## src/rtl/sa_act_skew_feeder_if.sv

```systemverilog
// Activation feeder bus: upstream vector handshake plus the skewed lane
// outputs that drive the left edge of the systolic array.
//   in_valid/in_ready/in_data/in_last : upstream vector handshake
//   out_data/out_valid                : per-lane skewed activation and tag
//   done                              : last vector's final lane is on out_data
// master = upstream/array side, slave = feeder side.
interface sa_act_skew_feeder_if #(
  parameter int unsigned N      = 4,
  parameter int unsigned DATA_W = 32
);
  logic                  in_valid;
  logic                  in_ready;
  logic [N*DATA_W-1:0]   in_data;
  logic                  in_last;
  logic [N*DATA_W-1:0]   out_data;
  logic [N-1:0]          out_valid;
  logic                  done;

  modport master (
    output in_valid, in_data, in_last,
    input  in_ready, out_data, out_valid, done
  );

  modport slave (
    input  in_valid, in_data, in_last,
    output in_ready, out_data, out_valid, done
  );
endinterface

```

## src/rtl/sa_act_skew_feeder.sv

```systemverilog
// Left-edge activation feeder for the systolic array. Buffers incoming
// N-lane vectors in a DEPTH-entry FIFO and emits them diagonally skewed:
// lane i is delayed i cycles behind lane 0. Zero bubbles are injected
// whenever run is low or the FIFO is empty; the skew chains never stall.
// Ports:
//   clk   : clock, rising edge
//   rstn  : asynchronous active-low reset
//   clear : synchronous flush of FIFO and skew pipeline (highest priority)
//   run   : lets the FIFO head enter the skew pipeline this cycle
//   busy  : FIFO non-empty or any skew stage holds a valid word
//   bus   : vector handshake and skewed lane outputs (slave modport)
module sa_act_skew_feeder #(
  parameter int unsigned N      = 4,
  parameter int unsigned DATA_W = 32,
  parameter int unsigned DEPTH  = 4
) (
  input  logic                   clk,
  input  logic                   rstn,
  input  logic                   clear,
  input  logic                   run,
  output logic                   busy,
  sa_act_skew_feeder_if.slave    bus
);

  localparam int unsigned VW = N * DATA_W;
  localparam int unsigned AW = (DEPTH > 1) ? $clog2(DEPTH) : 1;
  localparam int unsigned CW = $clog2(DEPTH + 1);
  localparam logic [CW-1:0] DEPTH_C = CW'(DEPTH);

  // FIFO entry = {last, data}
  logic [VW:0]    mem_q [DEPTH];
  logic [AW-1:0]  wptr_q, rptr_q;
  logic [CW-1:0]  count_q, count_d;
  logic [VW:0]    head;
  logic           full, push, pop;

  logic [VW-1:0]  s0_data_q;
  logic           s0_v_q, s0_last_q;
  logic [N-2:0]   last_q;

  logic [DATA_W-1:0] tap_data [N];
  logic [N-1:0]      tap_v;
  logic [N-1:0]      lane_any;

  assign full         = (count_q == DEPTH_C);
  assign bus.in_ready = !full;
  assign push         = bus.in_valid && !full && !clear;
  assign pop          = run && (count_q != '0) && !clear;
  assign head         = mem_q[rptr_q];

  always_comb begin
    count_d = count_q;
    unique case ({push, pop})
      2'b10:   count_d = count_q + 1'b1;
      2'b01:   count_d = count_q - 1'b1;
      default: count_d = count_q;
    endcase
  end

  always_ff @(posedge clk or negedge rstn) begin
    if (!rstn) begin
      count_q <= '0;
      wptr_q  <= '0;
      rptr_q  <= '0;
    end else if (clear) begin
      count_q <= '0;
      wptr_q  <= '0;
      rptr_q  <= '0;
    end else begin
      count_q <= count_d;
      if (push) wptr_q <= wptr_q + 1'b1;
      if (pop)  rptr_q <= rptr_q + 1'b1;
    end
  end

  always_ff @(posedge clk) begin
    if (push) mem_q[wptr_q] <= {bus.in_last, bus.in_data};
  end

  // Stage 0 loads a bubble whenever no pop happens; clear suppresses pop,
  // so it also zeroes this stage without a separate branch.
  always_ff @(posedge clk or negedge rstn) begin
    if (!rstn) begin
      s0_data_q <= '0;
      s0_v_q    <= 1'b0;
      s0_last_q <= 1'b0;
    end else begin
      s0_data_q <= pop ? head[VW-1:0] : '0;
      s0_v_q    <= pop;
      s0_last_q <= pop && head[VW];
    end
  end

  // last only matters where done is decoded, so it rides the lane N-1 chain.
  always_ff @(posedge clk or negedge rstn) begin
    if (!rstn) begin
      last_q <= '0;
    end else if (clear) begin
      last_q <= '0;
    end else begin
      last_q[0] <= s0_last_q;
      for (int unsigned k = 1; k < N - 1; k++) last_q[k] <= last_q[k-1];
    end
  end

  for (genvar i = 0; i < N; i++) begin : g_lane
    if (i == 0) begin : g_direct
      assign tap_data[0] = s0_data_q[DATA_W-1:0];
      assign tap_v[0]    = s0_v_q;
      assign lane_any[0] = s0_v_q;
    end else begin : g_chain
      logic [DATA_W-1:0] d_q [i];
      logic [i-1:0]      v_q;

      always_ff @(posedge clk or negedge rstn) begin
        if (!rstn) begin
          for (int unsigned k = 0; k < i; k++) d_q[k] <= '0;
          v_q <= '0;
        end else if (clear) begin
          for (int unsigned k = 0; k < i; k++) d_q[k] <= '0;
          v_q <= '0;
        end else begin
          d_q[0] <= s0_data_q[i*DATA_W +: DATA_W];
          v_q[0] <= s0_v_q;
          for (int unsigned k = 1; k < i; k++) begin
            d_q[k] <= d_q[k-1];
            v_q[k] <= v_q[k-1];
          end
        end
      end

      assign tap_data[i] = d_q[i-1];
      assign tap_v[i]    = v_q[i-1];
      assign lane_any[i] = |v_q;
    end
  end

  always_comb begin
    bus.out_data = '0;
    for (int unsigned i = 0; i < N; i++) bus.out_data[i*DATA_W +: DATA_W] = tap_data[i];
  end

  assign bus.out_valid = tap_v;
  assign bus.done      = tap_v[N-1] && last_q[N-2];
  assign busy          = (count_q != '0) || (|lane_any);

endmodule

```

## src/flat_wrapper.sv

```systemverilog
// flat-port wrapper written by rule: the top's interface ports become plain ports
module sa_act_skew_feeder_flat 
#(
  parameter int unsigned N      = 4,
  parameter int unsigned DATA_W = 32,
  parameter int unsigned DEPTH  = 4
)
  (clk, rstn, clear, run, busy, bus_in_valid, bus_in_data, bus_in_last, bus_in_ready, bus_out_data, bus_out_valid, bus_done);
  sa_act_skew_feeder_if #(.N(N), .DATA_W(DATA_W)) bus_i ();
  input  logic clk;
  input  logic rstn;
  input  logic clear;
  input  logic run;
  output logic busy;
  input wire logic [$bits(bus_i.in_valid)-1:0] bus_in_valid;
  input wire logic [$bits(bus_i.in_data)-1:0] bus_in_data;
  input wire logic [$bits(bus_i.in_last)-1:0] bus_in_last;
  output wire logic [$bits(bus_i.in_ready)-1:0] bus_in_ready;
  output wire logic [$bits(bus_i.out_data)-1:0] bus_out_data;
  output wire logic [$bits(bus_i.out_valid)-1:0] bus_out_valid;
  output wire logic [$bits(bus_i.done)-1:0] bus_done;
  assign bus_i.in_valid = bus_in_valid;
  assign bus_i.in_data = bus_in_data;
  assign bus_i.in_last = bus_in_last;
  assign bus_in_ready = bus_i.in_ready;
  assign bus_out_data = bus_i.out_data;
  assign bus_out_valid = bus_i.out_valid;
  assign bus_done = bus_i.done;
  sa_act_skew_feeder #(.N(N), .DATA_W(DATA_W), .DEPTH(DEPTH)) u_core (.clk(clk), .rstn(rstn), .clear(clear), .run(run), .busy(busy), .bus(bus_i));
endmodule
```

## config.mk

```make
export PLATFORM = asap7
export DESIGN_NAME = sa_act_skew_feeder_flat
export DESIGN_NICKNAME = d
export VERILOG_FILES = /design/src/rtl/sa_act_skew_feeder_if.sv /design/src/rtl/sa_act_skew_feeder.sv /design/src/flat_wrapper.sv
export SDC_FILE = /design/constraint.sdc
export NUM_CORES = 1
export LEC_CHECK = 0
export BUFFER_PORTS_ARGS = -buffer_cell BUFx2_ASAP7_75t_R
export CAP_MARGIN = 30
export CORE_MARGIN = 1
export CORE_UTILIZATION = 34
export CORNER = BC
export DETAILED_ROUTE_END_ITERATION = 8
export GPL_TIMING_DRIVEN = 0
export HOLD_SLACK_MARGIN = 12.0
export PLACE_DENSITY_LB_ADDON = 0.12
export SLEW_MARGIN = 20
export SYNTH_ARGS = -nofsm -noshare
export SYNTH_HDL_FRONTEND = slang
export SYNTH_SLANG_ARGS = --single-unit
```

## constraint.sdc

```tcl
# times in ps, capacitances in fF
create_clock -name clk -period 250 [get_ports clk]
set_clock_uncertainty 15 [all_clocks]
set_input_delay 37.5 -clock clk [delete_from_list [all_inputs] [get_ports clk]]
set_output_delay 37.5 -clock clk [all_outputs]
set_load 0.5 [all_outputs]
```

==> qor.yml, run 1 <==
clkPwrFrac_pct: 28.5
numCtsBuffers: 47
tightest_slew_ps: 270
fin_crit_sh_pct: 98.7
power_frac_comb_pct: 23.9
r2r_end: "u_core.mem_q[1][80]$_DFFE_PP_"
via_per_inst: 6.56
firstDrtPassIters: 4
syn-instance-count: 3819
boundaryPins: 269
portBuffers: 266
n_antenna_cell: 0
use_m4_pct: 1.77
grt_pass1_vias: 33152
reg2reg_depth: 8
status: "finished, final reports clean"
regArea_um2: 277
cap_violations: 0
dieHeight_um: 41.1
synth-seq-cells: 851
cp-end-kind: "flop"
cts_sinks: 851
critPathBufInv: 4
synthesis.area_um2: 519
initial_core_util_pct: 34.2
crit_required_ps: 302
multi_input_area_um2: 182
dpl_cell_area_um2: 565
drtAntennaViolNets: 0
drt_iter0_markers: 852
setup_tns_ps: 0
grtUsagem2_pct: 23.3
holdPathEnd: "u_core.bus.out_data[109]$_DFF_PN0_"
hold_violations: 0
grt_max_degree: 99
whs_path_depth: 1
crit_family: "buffers and inverters"
clk_path_buf_depth: 3
rsz0062_at_grt: "true"
timing.rr.start: "u_core.count_q[0]$_DFFE_PN0P_"
maxSlewViolCount: 0
use_m3_pct: 17.8
p_int_uw: 10200
nets: 5366
fin_ws_ps: 3.14
wl_per_cell_um: 2.32
gp_congestion: 0.566
final_common_cell: "BUFx2"
power.share.sequential_pct: 47.6
ys_seq_area_share_pct: 53.5
switching_share_pct: 27.6
worstSetupPathType: "reg -> reg"
hold_class: "reg -> reg"
drc: 0
cp-start-kind: "flop"
die_x_um: 41.1
routed_wl_um: 13100
vias: 36928
min-delay-start: "u_core.g_lane[3].g_chain.d_q[45]$_DFF_PN0_"
grt_pass1_wl_um: 19300
slew_headroom_pct: 15.5
slowest_stage: "DFFASRHQNx1"
rrSetupSlack_ps: 3
syn_avg_cell_area_um2: 0.136
areaGrowthSynthToFinish_pct: 23.4
ir_drop_v: 0.00760
layout-drive-gt1-share_pct: 41.3
root_buffer: "BUFx8"
slowest_delay_ps: 47
htreeDepth: 2
yosysUniqueCellTypes: 31
worstPathCellList: "BUFx3, NAND2x2, OA21x2, BUFx6f, NAND2x2, BUFx3, BUFx2, AO21x1"
yosysWarnings: 1
tritoncts: "done"
arrival_ps: 299
rows: 144
grt.overflow.total: 0
clk_pin_slew_ps: 15
clock.fmax_mhz: 4050
power_density_nw_per_um2: 21900
final_cell_mix: "BUFx2 (1324), INVx1 (656), DFFHQNx1 (516)"
power.switching_uw: 3880
cp_max_fo: 10
grt_util_all_layers_pct: 9.07
dp_hpwl_um: 8840
setup_viol: 0
post-route-min-period_ps: 247
nFillCells: 7993
dieArea_um2: 1690
busiest_layer: "M2"
clock_latency_ps: 79
core_area_um2: 1520
detailedPlace.worstSlack_ps: -0.651
fin_util_pct: 42.2
stdcell_area_um2: 641
power_leakage_uw: 0.350
-- metrics by stage --
step	std cells	hold WS [ps]	power [µW]
after detailed placement	4784	18.0	9840
after global placement	4780	17.7	9820
after CTS	5630	12.0	14100
after global routing	5631	12.8	14500
after floorplan	4153	5.60	9400
final	5631	9.87	14000
-- synth_stat cells --
cell	number	area, µm²
AND5x1	1	0.117
AO32x1	1	0.117
OA33x2	1	0.146
TIEHIx1	1	0.0437
XNOR2x2	1	0.160
OA21x2	389	39.7
INVx1	657	28.7
AOI22x1	1	0.146
XOR2x2	1	0.160
BUFx3	62	5.42
OR2x2	1	0.0875
OAI21x1	2	0.233
NOR2x2	2	0.292
AND3x4	2	0.408
OA211x2	260	30.3
NAND2x1	259	22.7
DFFHQNx1	516	150
NAND2x2	3	0.437
OR3x1	264	23.1
INVx3	1	0.0729
NOR2x1	201	17.6
OR3x2	2	0.204
AND3x1	263	23.0
BUFx2	306	22.3
AO21x1	260	22.7
AND2x2	1	0.0875
NOR3x1	1	0.160
BUFx6f	5	0.729
AOI21x1	1	0.117
DFFASRHQNx1	335	127
BUFx4f	19	2.22
-- worst max path at each step --
stage                                        startpoint                                          to  slack [ps]  cells past startpoint
final                     u_core.count_q[0]$_DFFE_PN0P_               u_core.mem_q[1][80]$_DFFE_PP_           3                      8
after global routing      u_core.count_q[0]$_DFFE_PN0P_               u_core.mem_q[1][95]$_DFFE_PP_          -4                      8
after CTS                 u_core.count_q[2]$_DFFE_PN0P_                                        busy          -9                      5
after detailed placement  u_core.count_q[1]$_DFFE_PN0P_               u_core.mem_q[0][95]$_DFFE_PP_        -0.7                      7
after global placement                             rstn  u_core.g_lane[1].g_chain.d_q[29]$_DFF_PN0_        -321                      1
after floorplan           u_core.count_q[1]$_DFFE_PN0P_              u_core.mem_q[1][118]$_DFFE_PP_          43                      7
-- cell families after synthesis --
family / after synthesis / share of synthesized area, %
buffers and inverters: 1050 / 11.5
AND/OR/NAND/NOR: 1000 / 17.0
AO/OA/AOI/OAI: 915 / 18.0
flip-flops: 851 / 53.5
XOR/XNOR: 2 / 0.0618
other: 1 / 0.00843
-- timing repair --
action / CTS / global route
endpoints found under the hold margin: 749 / 0
setup endpoints to repair: 56 / 96
hold buffers: 752 / 0
pin swaps: 2 / 1
setup buffers: 7 / 2
gates resized for setup: 6 / 2
-- power by group through the flow --
stage / Sequential (µW) / Combinational (µW) / Clock, µW
global placement: 6830 / 3000 / 0
floorplan: 6790 / 2610 / 0
finish: 6690 / 3360 / 4000
detailed placement: 6830 / 3010 / 0
CTS: 6700 / 3340 / 4070
global route: 6730 / 3530 / 4200
-- cell type report --
| cell class | instances | share of cell area [%] |
|---|---|---|
| Timing Repair Buffer | 1031 | 11.9 |
| Tap cell | 361 | 1.64 |
| Buffer | 391 | 4.77 |
| Multi-Input combinational cell | 1917 | 28.5 |
| Clock buffer | 70 | 2.87 |
| Tie cell | 335 | 2.29 |
| Clock inverter | 17 | 0.230 |
| Sequential cell | 851 | 43.3 |
| Inverter | 658 | 4.50 |
-- state kept, by name, summed over array words and instances, names as in the netlist --
signal                     count
u_core.mem_q                 516
u_core.g_lane.g_chain.d_q    128
u_core.s0_data_q             128
u_core.bus.out_data           64
u_core.count_q                 3
u_core.g_lane.g_chain.v_q      3
u_core.last_q                  3
u_core.rptr_q                  2
u_core.wptr_q                  2
u_core.s0_last_q               1
u_core.s0_v_q                  1
-- per-layer routing --
metal / routed length [µm] / share of wire [%]
M7: 0 / 0
M6: 0 / 0
M5: 300 / 2.3
M4: 839 / 6.4
M3: 6110 / 47
M2: 5830 / 45
Power figures use the tool's default switching activity.
==> inputs of run 2 (changes only) <==
--- a/config.mk
+++ b/config.mk
@@ -14,6 +14,7 @@
 export GPL_TIMING_DRIVEN = 0
 export HOLD_SLACK_MARGIN = 12.0
 export PLACE_DENSITY_LB_ADDON = 0.12
+export RECOVER_POWER = 25
 export SLEW_MARGIN = 20
 export SYNTH_ARGS = -nofsm -noshare
 export SYNTH_HDL_FRONTEND = slang
==> run 2 against run 1 <==
Net effect: the flow now finishes with violations (slew limit); global-route usage stayed put; setup slack worse by 1.6 ps; sequential power hardly changed.
==> qor.yml, run 2 (synthesis gave the netlist of run 1 again) <==
power.share.sequential_pct: 47.6  # about the same
multi_input_area_um2: 182  # unchanged
nets: 5366  # unchanged
switching_share_pct: 27.6  # about the same
slew_headroom_pct: -2.44  # was 15.5%
portBuffers: 266  # unchanged
final_cell_mix: "BUFx2 (1327), INVx1 (656), DFFHQNx1 (516)"  # was BUFx2 (1324), INVx1 (656), DFFHQNx1 (516)
grt_pass1_vias: 33152  # unchanged
grt.overflow.total: 0  # unchanged
cap_violations: 0  # unchanged
areaGrowthSynthToFinish_pct: 23.3  # was 23.4%
drtAntennaViolNets: 0  # unchanged
n_antenna_cell: 0  # unchanged
p_int_uw: 10200  # about the same
min-delay-start: "u_core.g_lane[3].g_chain.d_q[45]$_DFF_PN0_"  # unchanged
detailedPlace.worstSlack_ps: -0.651  # unchanged
crit_required_ps: 301  # was 302 ps
regArea_um2: 277  # unchanged
timing.rr.start: "u_core.count_q[0]$_DFFE_PN0P_"  # unchanged
fin_util_pct: 42.2  # about the same
reg2reg_depth: 8  # unchanged
core_area_um2: 1520  # unchanged
clock.fmax_mhz: 4030  # was 4050 MHz
numCtsBuffers: 47  # unchanged
setup_tns_ps: 0  # unchanged
status: "complete, but fails checks"  # was finished, final reports clean
crit_family: "buffers and inverters"  # unchanged
grt_util_all_layers_pct: 9.07  # unchanged
dp_hpwl_um: 8840  # unchanged
tightest_slew_ps: 328  # was 270 ps
ir_drop_v: 0.00760  # about the same
clk_path_buf_depth: 3  # unchanged
power_frac_comb_pct: 23.9  # about the same
cp-end-kind: "flop"  # unchanged
cp_max_fo: 10  # unchanged
slowest_stage: "DFFASRHQNx1"  # unchanged
root_buffer: "BUFx8"  # unchanged
rrSetupSlack_ps: 2  # was 3 ps
hold_slack_ps: 11.1  # was 9.87 ps
drc: 0  # unchanged
initial_core_util_pct: 34.2  # unchanged
clock_latency_ps: 79  # about the same
dp.cells: 4784  # unchanged
power_leakage_uw: 0.349  # was 0.350 µW
tritoncts: "done"  # unchanged
hold_violations: 0  # unchanged
slowest_delay_ps: 47  # about the same
power.switching_uw: 3870  # was 3880 µW
whs_path_depth: 1  # unchanged
wl_per_cell_um: 2.32  # about the same
drt_iter0_markers: 889  # was 852
top_regs: "u_core.mem_q: 516 flops, u_core.g_lane.g_chain.d_q: 128 flops, u_core.s0_data_q: 128 flops"  # unchanged
nFillCells: 7996  # was 7993
rsz0062_at_grt: "true"  # unchanged
failed_checks: "slew limit"
clk_pin_slew_ps: 14  # was 15 ps
largest_reg_flops: 516  # unchanged
worstSetupPathType: "reg -> reg"  # unchanged
worstPathCellList: "BUFx3, NAND2x2, OA21x2, BUFx6f, NAND2x2, BUFx3, BUFx2, AO21x1"  # unchanged
dieArea_um2: 1690  # unchanged
layout-drive-gt1-share_pct: 41.3  # unchanged
fin_crit_sh_pct: 99.4  # was 98.7%
gp_congestion: 0.566  # unchanged
cts_sinks: 851  # unchanged
arrival_ps: 299  # about the same
cp-start-kind: "flop"  # unchanged
critPathBufInv: 4  # unchanged
largest_register: "u_core.mem_q"  # unchanged
boundaryPins: 269  # unchanged
setup_viol: 0  # unchanged
hold_class: "reg -> reg"  # unchanged
via_per_inst: 6.55  # was 6.56
htreeDepth: 2  # unchanged
maxSlewViolCount: 21  # was 0
firstDrtPassIters: 4  # unchanged
vias: 36868  # was 36928
routed_wl_um: 13100  # about the same
clkPwrFrac_pct: 28.5  # about the same
r2r_end: "u_core.mem_q[1][81]$_DFFE_PP_"  # was u_core.mem_q[1][80]$_DFFE_PP_
holdPathEnd: "u_core.bus.out_data[109]$_DFF_PN0_"  # unchanged
rows: 144  # unchanged
post-route-min-period_ps: 248  # was 247 ps
grt_pass1_wl_um: 19300  # unchanged
grt_max_degree: 99  # unchanged
power_density_nw_per_um2: 21900  # about the same
fin_ws_ps: 1.58  # was 3.14 ps
final_common_cell: "BUFx2"  # unchanged
fin_cells: 5631  # unchanged
dieHeight_um: 41.1  # unchanged
die_x_um: 41.1  # unchanged
==> run 2: changes by cell type in the layout (fill, tap and decap cells not counted) <==
| cell | delta |
|---|---|
| BUFx16f | -2 |
| BUFx2 | +3 |
| BUFx4 | +1 |
| BUFx3 | -1 |
| BUFx8 | -1 |
==> run 2: layout make-up <==
type	count	area share [%]
tie cells	335	2.29
repair buffers	1031	11.9
inverters	658	4.50
plain buffers	391	4.77
clock inverters	17	0.230
multi-input cells	1917	28.5
flip-flops and latches	851	43.3
clock buffers	70	2.88
well taps	361	1.64
==> run 2: how the worst max path moves through the flow <==
stage | start | to | slack [ps] | depth (start not counted)
after floorplan | u_core.count_q[1]$_DFFE_PN0P_ | u_core.mem_q[1][118]$_DFFE_PP_ | 43 | 7
after global placement | rstn | u_core.g_lane[1].g_chain.d_q[29]$_DFF_PN0_ | -321 | 1
after detailed placement | u_core.count_q[1]$_DFFE_PN0P_ | u_core.mem_q[0][95]$_DFFE_PP_ | -0.7 | 7
after CTS | u_core.count_q[2]$_DFFE_PN0P_ | busy | -9 | 5
after global routing | u_core.count_q[0]$_DFFE_PN0P_ | u_core.mem_q[1][95]$_DFFE_PP_ | -4 | 8
final | u_core.count_q[0]$_DFFE_PN0P_ | u_core.mem_q[1][81]$_DFFE_PP_ | 2 | 8
==> run 2: stage by stage <==
stage	area, µm²	total power (µW)
2_1_floorplan	534	9400
3_3_place_gp	564	9820
3_5_place_dp	565	9840
4_1_cts	641	14100
5_1_grt	640	14500
6_report	640	14000
==> run 2: timing repair <==
action,in CTS,in global routing
hold endpoints to repair,749,0
pin swaps,2,1
gates resized for setup,6,2
hold buffers,752,0
setup endpoints to repair,56,96
setup buffers,7,2
==> run 2: layer usage <==
| metal | wire length (µm) | GRT usage, % |
|---|---|---|
| M6 | 0 | 0 |
| M7 | 0 | 0 |
| M4 | 810 | 1.77 |
| M2 | 5850 | 23.3 |
| M5 | 308 | 1.57 |
| M3 | 6110 | 17.8 |
==> run 2: power groups by stage <==
stage | Combinational [µW] | Sequential, µW | Clock [µW]
global route | 3530 | 6730 | 4200
CTS | 3340 | 6700 | 4070
detailed placement | 3010 | 6830 | 0
finish | 3350 | 6690 | 3990
global placement | 3000 | 6830 | 0
floorplan | 2610 | 6790 | 0
==> inputs of run 3 (changes only) <==
--- a/config.mk
+++ b/config.mk
@@ -5,6 +5,8 @@
 export SDC_FILE = /design/constraint.sdc
 export NUM_CORES = 1
 export LEC_CHECK = 0
+export ABC_AREA = 1
+export ABC_CLOCK_PERIOD_IN_PS = 250
 export BUFFER_PORTS_ARGS = -buffer_cell BUFx2_ASAP7_75t_R
 export CAP_MARGIN = 30
 export CORE_MARGIN = 1
==> run 3 against run 2 <==
Net effect: the flow now finishes without violations; synthesized cell count down 15%; non-clock buffer count down 10; highest routed layer unchanged; routed wire length down 7.6%; clock power down 4%; area after synthesis down 4.9%; sequential cell count unchanged; sequential power up 4.2%; combinational power up 36%.
==> qor.yml, run 3 <==
via_per_inst: 6.56  # was 6.55
clkPwrFrac_pct: 25.0  # was 28.5%
clock_latency_ps: 81  # was 79 ps
r2r_end: "u_core.mem_q[3][97]$_DFFE_PP_"  # was u_core.mem_q[1][81]$_DFFE_PP_
switching_share_pct: 29.8  # was 27.6%
clk_pin_slew_ps: 16  # was 14 ps
clock.fmax_mhz: 4040  # was 4030 MHz
power_frac_comb_pct: 29.6  # was 23.9%
detailedPlace.worstSlack_ps: -26.0  # was -0.651 ps
arrival_ps: 300  # was 299 ps
dpl_cell_area_um2: 539  # was 565 µm²
routed_wl_um: 12100  # was 13100 µm
drt_iter0_markers: 566  # was 889
synthArstFlopShare_pct: 39.4  # unchanged
cp-end-kind: "flop"  # unchanged
nets: 4842  # was 5366
yosysTopAreaCell: "DFFHQNx1"  # unchanged
gp_congestion: 0.544  # was 0.566
top_regs: "u_core.mem_q: 516 flops, u_core.g_lane.g_chain.d_q: 128 flops, u_core.s0_data_q: 128 flops"  # unchanged
status: "finished, final reports clean"  # was complete, but fails checks
yosys-top-cells-count: "AO21x1 (523), NAND2x1 (522), OA21x2 (517)"  # was INVx1 (657), DFFHQNx1 (516), OA21x2 (389)
timing.rr.start: "u_core.count_q[0]$_DFFE_PN0P_"  # unchanged
final_cell_mix: "BUFx2 (1276), AO21x1 (523), NAND2x1 (517), OA21x2 (517), DFFHQNx1 (516)"  # was BUFx2 (1327), INVx1 (656), DFFHQNx1 (516)
maxSlewViolCount: 0  # was 21
drtAntennaViolNets: 0  # unchanged
yosysUniqueCellTypes: 25  # was 31
rsz0062_at_grt: "true"  # unchanged
rows: 140  # was 144
fin_util_pct: 43.1  # was 42.2%
drc: 0  # unchanged
dieHeight_um: 40.1  # was 41.1 µm
dp.cells: 4206  # was 4784
hold_class: "reg -> reg"  # unchanged
synth_area_leaders: "DFFHQNx1 (30%), DFFASRHQNx1 (26%), OA21x2 (11%)"  # was DFFHQNx1 (29%), DFFASRHQNx1 (24%), OA21x2 (7.6%)
syn_avg_cell_area_um2: 0.152  # was 0.136 µm²
yosysWarnings: 1  # unchanged
die_x_um: 40.1  # was 41.1 µm
yosysTopAreaCellShare_pct: 30.5  # was 29.0%
grt_pass1_vias: 31112  # was 33152
clk_path_buf_depth: 3  # unchanged
firstDrtPassIters: 4  # unchanged
syn-instance-count: 3250  # was 3819
boundaryPins: 269  # unchanged
nFillCells: 7551  # was 7996
root_buffer: "BUFx8"  # unchanged
setup_viol: 0  # unchanged
dp_hpwl_um: 7890  # was 8840 µm
crit_required_ps: 302  # was 301 ps
stdcell_area_um2: 620  # was 640 µm²
fin_ws_ps: 2.61  # was 1.58 ps
fin_crit_sh_pct: 99.0  # was 99.4%
slew_headroom_pct: 28.2  # was -2.44%
vias: 33426  # was 36868
power_leakage_uw: 0.350  # was 0.349 µW
grt.overflow.total: 0  # unchanged
layout-drive-gt1-share_pct: 42.8  # was 41.3%
yosysMostFrequentCell: "AO21x1"  # was INVx1
power.switching_uw: 4580  # was 3870 µW
fin_cells: 5097  # was 5631
htreeDepth: 2  # unchanged
tritoncts: "done"  # unchanged
portBuffers: 267  # was 266
initial_core_util_pct: 34.3  # was 34.2%
reg2reg_depth: 9  # was 8
rrSetupSlack_ps: 3  # was 2 ps
ir_drop_v: 0.00984  # was 0.00760 V
n_antenna_cell: 0  # unchanged
power.share.sequential_pct: 45.4  # was 47.6%
cts_sinks: 851  # unchanged
areaGrowthSynthToFinish_pct: 25.6  # was 23.3%
crit_end: "u_core.mem_q[3][97]$_DFFE_PP_"  # was u_core.mem_q[1][81]$_DFFE_PP_
tightest_slew_ps: 230  # was 328 ps
worstSetupPathType: "reg -> reg"  # unchanged
wl_m4_um: 701  # was 810 µm
cp-start-kind: "flop"  # unchanged
grt_pass1_wl_um: 17900  # was 19300 µm
cap_violations: 0  # unchanged
core_area_um2: 1440  # was 1520 µm²
cp_max_fo: 8  # was 10
largest_register: "u_core.mem_q"  # unchanged
grt_max_degree: 80  # was 99
fin_total_pwr_uw: 15400  # was 14000 µW
synthesis.area_um2: 493  # was 519 µm²
post-route-min-period_ps: 247  # was 248 ps
m2_length_um: 5210  # was 5850 µm
power_density_nw_per_um2: 24800  # was 21900 nW/µm²
startpoint: "u_core.count_q[0]$_DFFE_PN0P_"  # unchanged
p_int_uw: 10800  # was 10200 µW
synth-main-ff-cell: "DFFHQNx1"  # unchanged
numCtsBuffers: 46  # was 47
hold_violations: 0  # unchanged
synth-seq-cells: 851  # unchanged
grt_util_all_layers_pct: 8.88  # was 9.07%
dr_wl_m3_um: 5860  # was 6110 µm
wl_per_cell_um: 2.37  # was 2.32 µm
final_common_cell: "BUFx2"  # unchanged
dieArea_um2: 1610  # was 1690 µm²
ys_seq_area_share_pct: 56.2  # was 53.5%
largest_reg_flops: 516  # unchanged
-- run 3: how the worst min path moves through the flow --
stage / slack (ps) / cells after the start / start / to
floorplan: 6 / 0 / rstn / u_core.bus.out_data[100]$_DFF_PN0_
global placement: 18 / 1 / u_core.s0_data_q[107]$_DFF_PN0_ / u_core.g_lane[3].g_chain.d_q[75]$_DFF_PN0_
detailed placement: 18 / 1 / u_core.s0_data_q[65]$_DFF_PN0_ / u_core.g_lane[2].g_chain.d_q[33]$_DFF_PN0_
CTS: 12 / 7 / bus_in_data[55] / u_core.mem_q[2][55]$_DFFE_PP_
global route: 12 / 1 / u_core.g_lane[2].g_chain.d_q[50]$_DFF_PN0_ / u_core.bus.out_data[82]$_DFF_PN0_
finish: 11 / 1 / u_core.g_lane[2].g_chain.d_q[53]$_DFF_PN0_ / u_core.bus.out_data[85]$_DFF_PN0_
-- run 3: cell families (layout without fill, tap and decap cells) --
group / count (synthesis) / after routing / share of synthesized area, %
AOI/OAI and AO/OA: 1178 / 1178 / 23.2
buffers and inverters: 477 / 1639 / 7.28
other: 1 / 335 / 0.00886
DFF: 851 / 851 / 56.2
and+or+nand+nor: 743 / 743 / 13.2
-- run 3: layer usage --
metal / part of all wire, % / track usage (%)
M2: 43 / 21.7
M3: 48 / 18.1
M4: 5.8 / 1.88
M5: 2.6 / 1.64
M6: 0 / 0
M7: 0 / 0
-- run 3: critical path, cell delays in order (launching register included) --
cell         delay, ps
DFFASRHQNx1         50
NAND2x2             19
OAI21x1             17
OR3x1               25
BUFx6f              16
BUFx12f             16
BUFx6f              21
BUFx12f             17
NAND2x1              7
OA21x2              16
-- run 3: layout make-up --
class / count / area (µm²) / area share (%)
clock buffers: 69 / 17.7 / 2.85
repair buffers: 1078 / 81.2 / 13.1
inverters: 141 / 6.28 / 1.01
plain buffers: 334 / 30.8 / 4.97
tie cells: 335 / 14.7 / 2.36
clock inverters: 17 / 1.31 / 0.212
flip-flops and latches: 851 / 277 / 44.8
multi-input cells: 1921 / 180 / 29.1
well taps: 351 / 10.2 / 1.65
-- run 3: power by group through the flow --
stage          sequential, µW  combinational, µW  clock (µW)
6_report                 6970               4550        3850
5_1_grt                  7030               4780        4050
4_1_cts                  6970               4550        3920
3_5_place_dp             7120               4220           0
3_3_place_gp             7120               4200           0
2_1_floorplan            7060               3560           0
-- run 3: through the flow --
step	hold WS, ps	setup TNS (ps)
4_1_cts	12.0	-0.370
5_1_grt	12.2	-254
2_1_floorplan	5.60	0
3_5_place_dp	17.9	-6554
3_3_place_gp	17.6	-87395
6_report	10.8	0
-- run 3: timing repair --
item	in CTS	in global routing
pin swaps	1	7
resized for setup	21	61
setup endpoints to repair	552	323
cloned	0	6
hold endpoints to repair	752	0
hold buffers	771	0
setup buffers	7	23
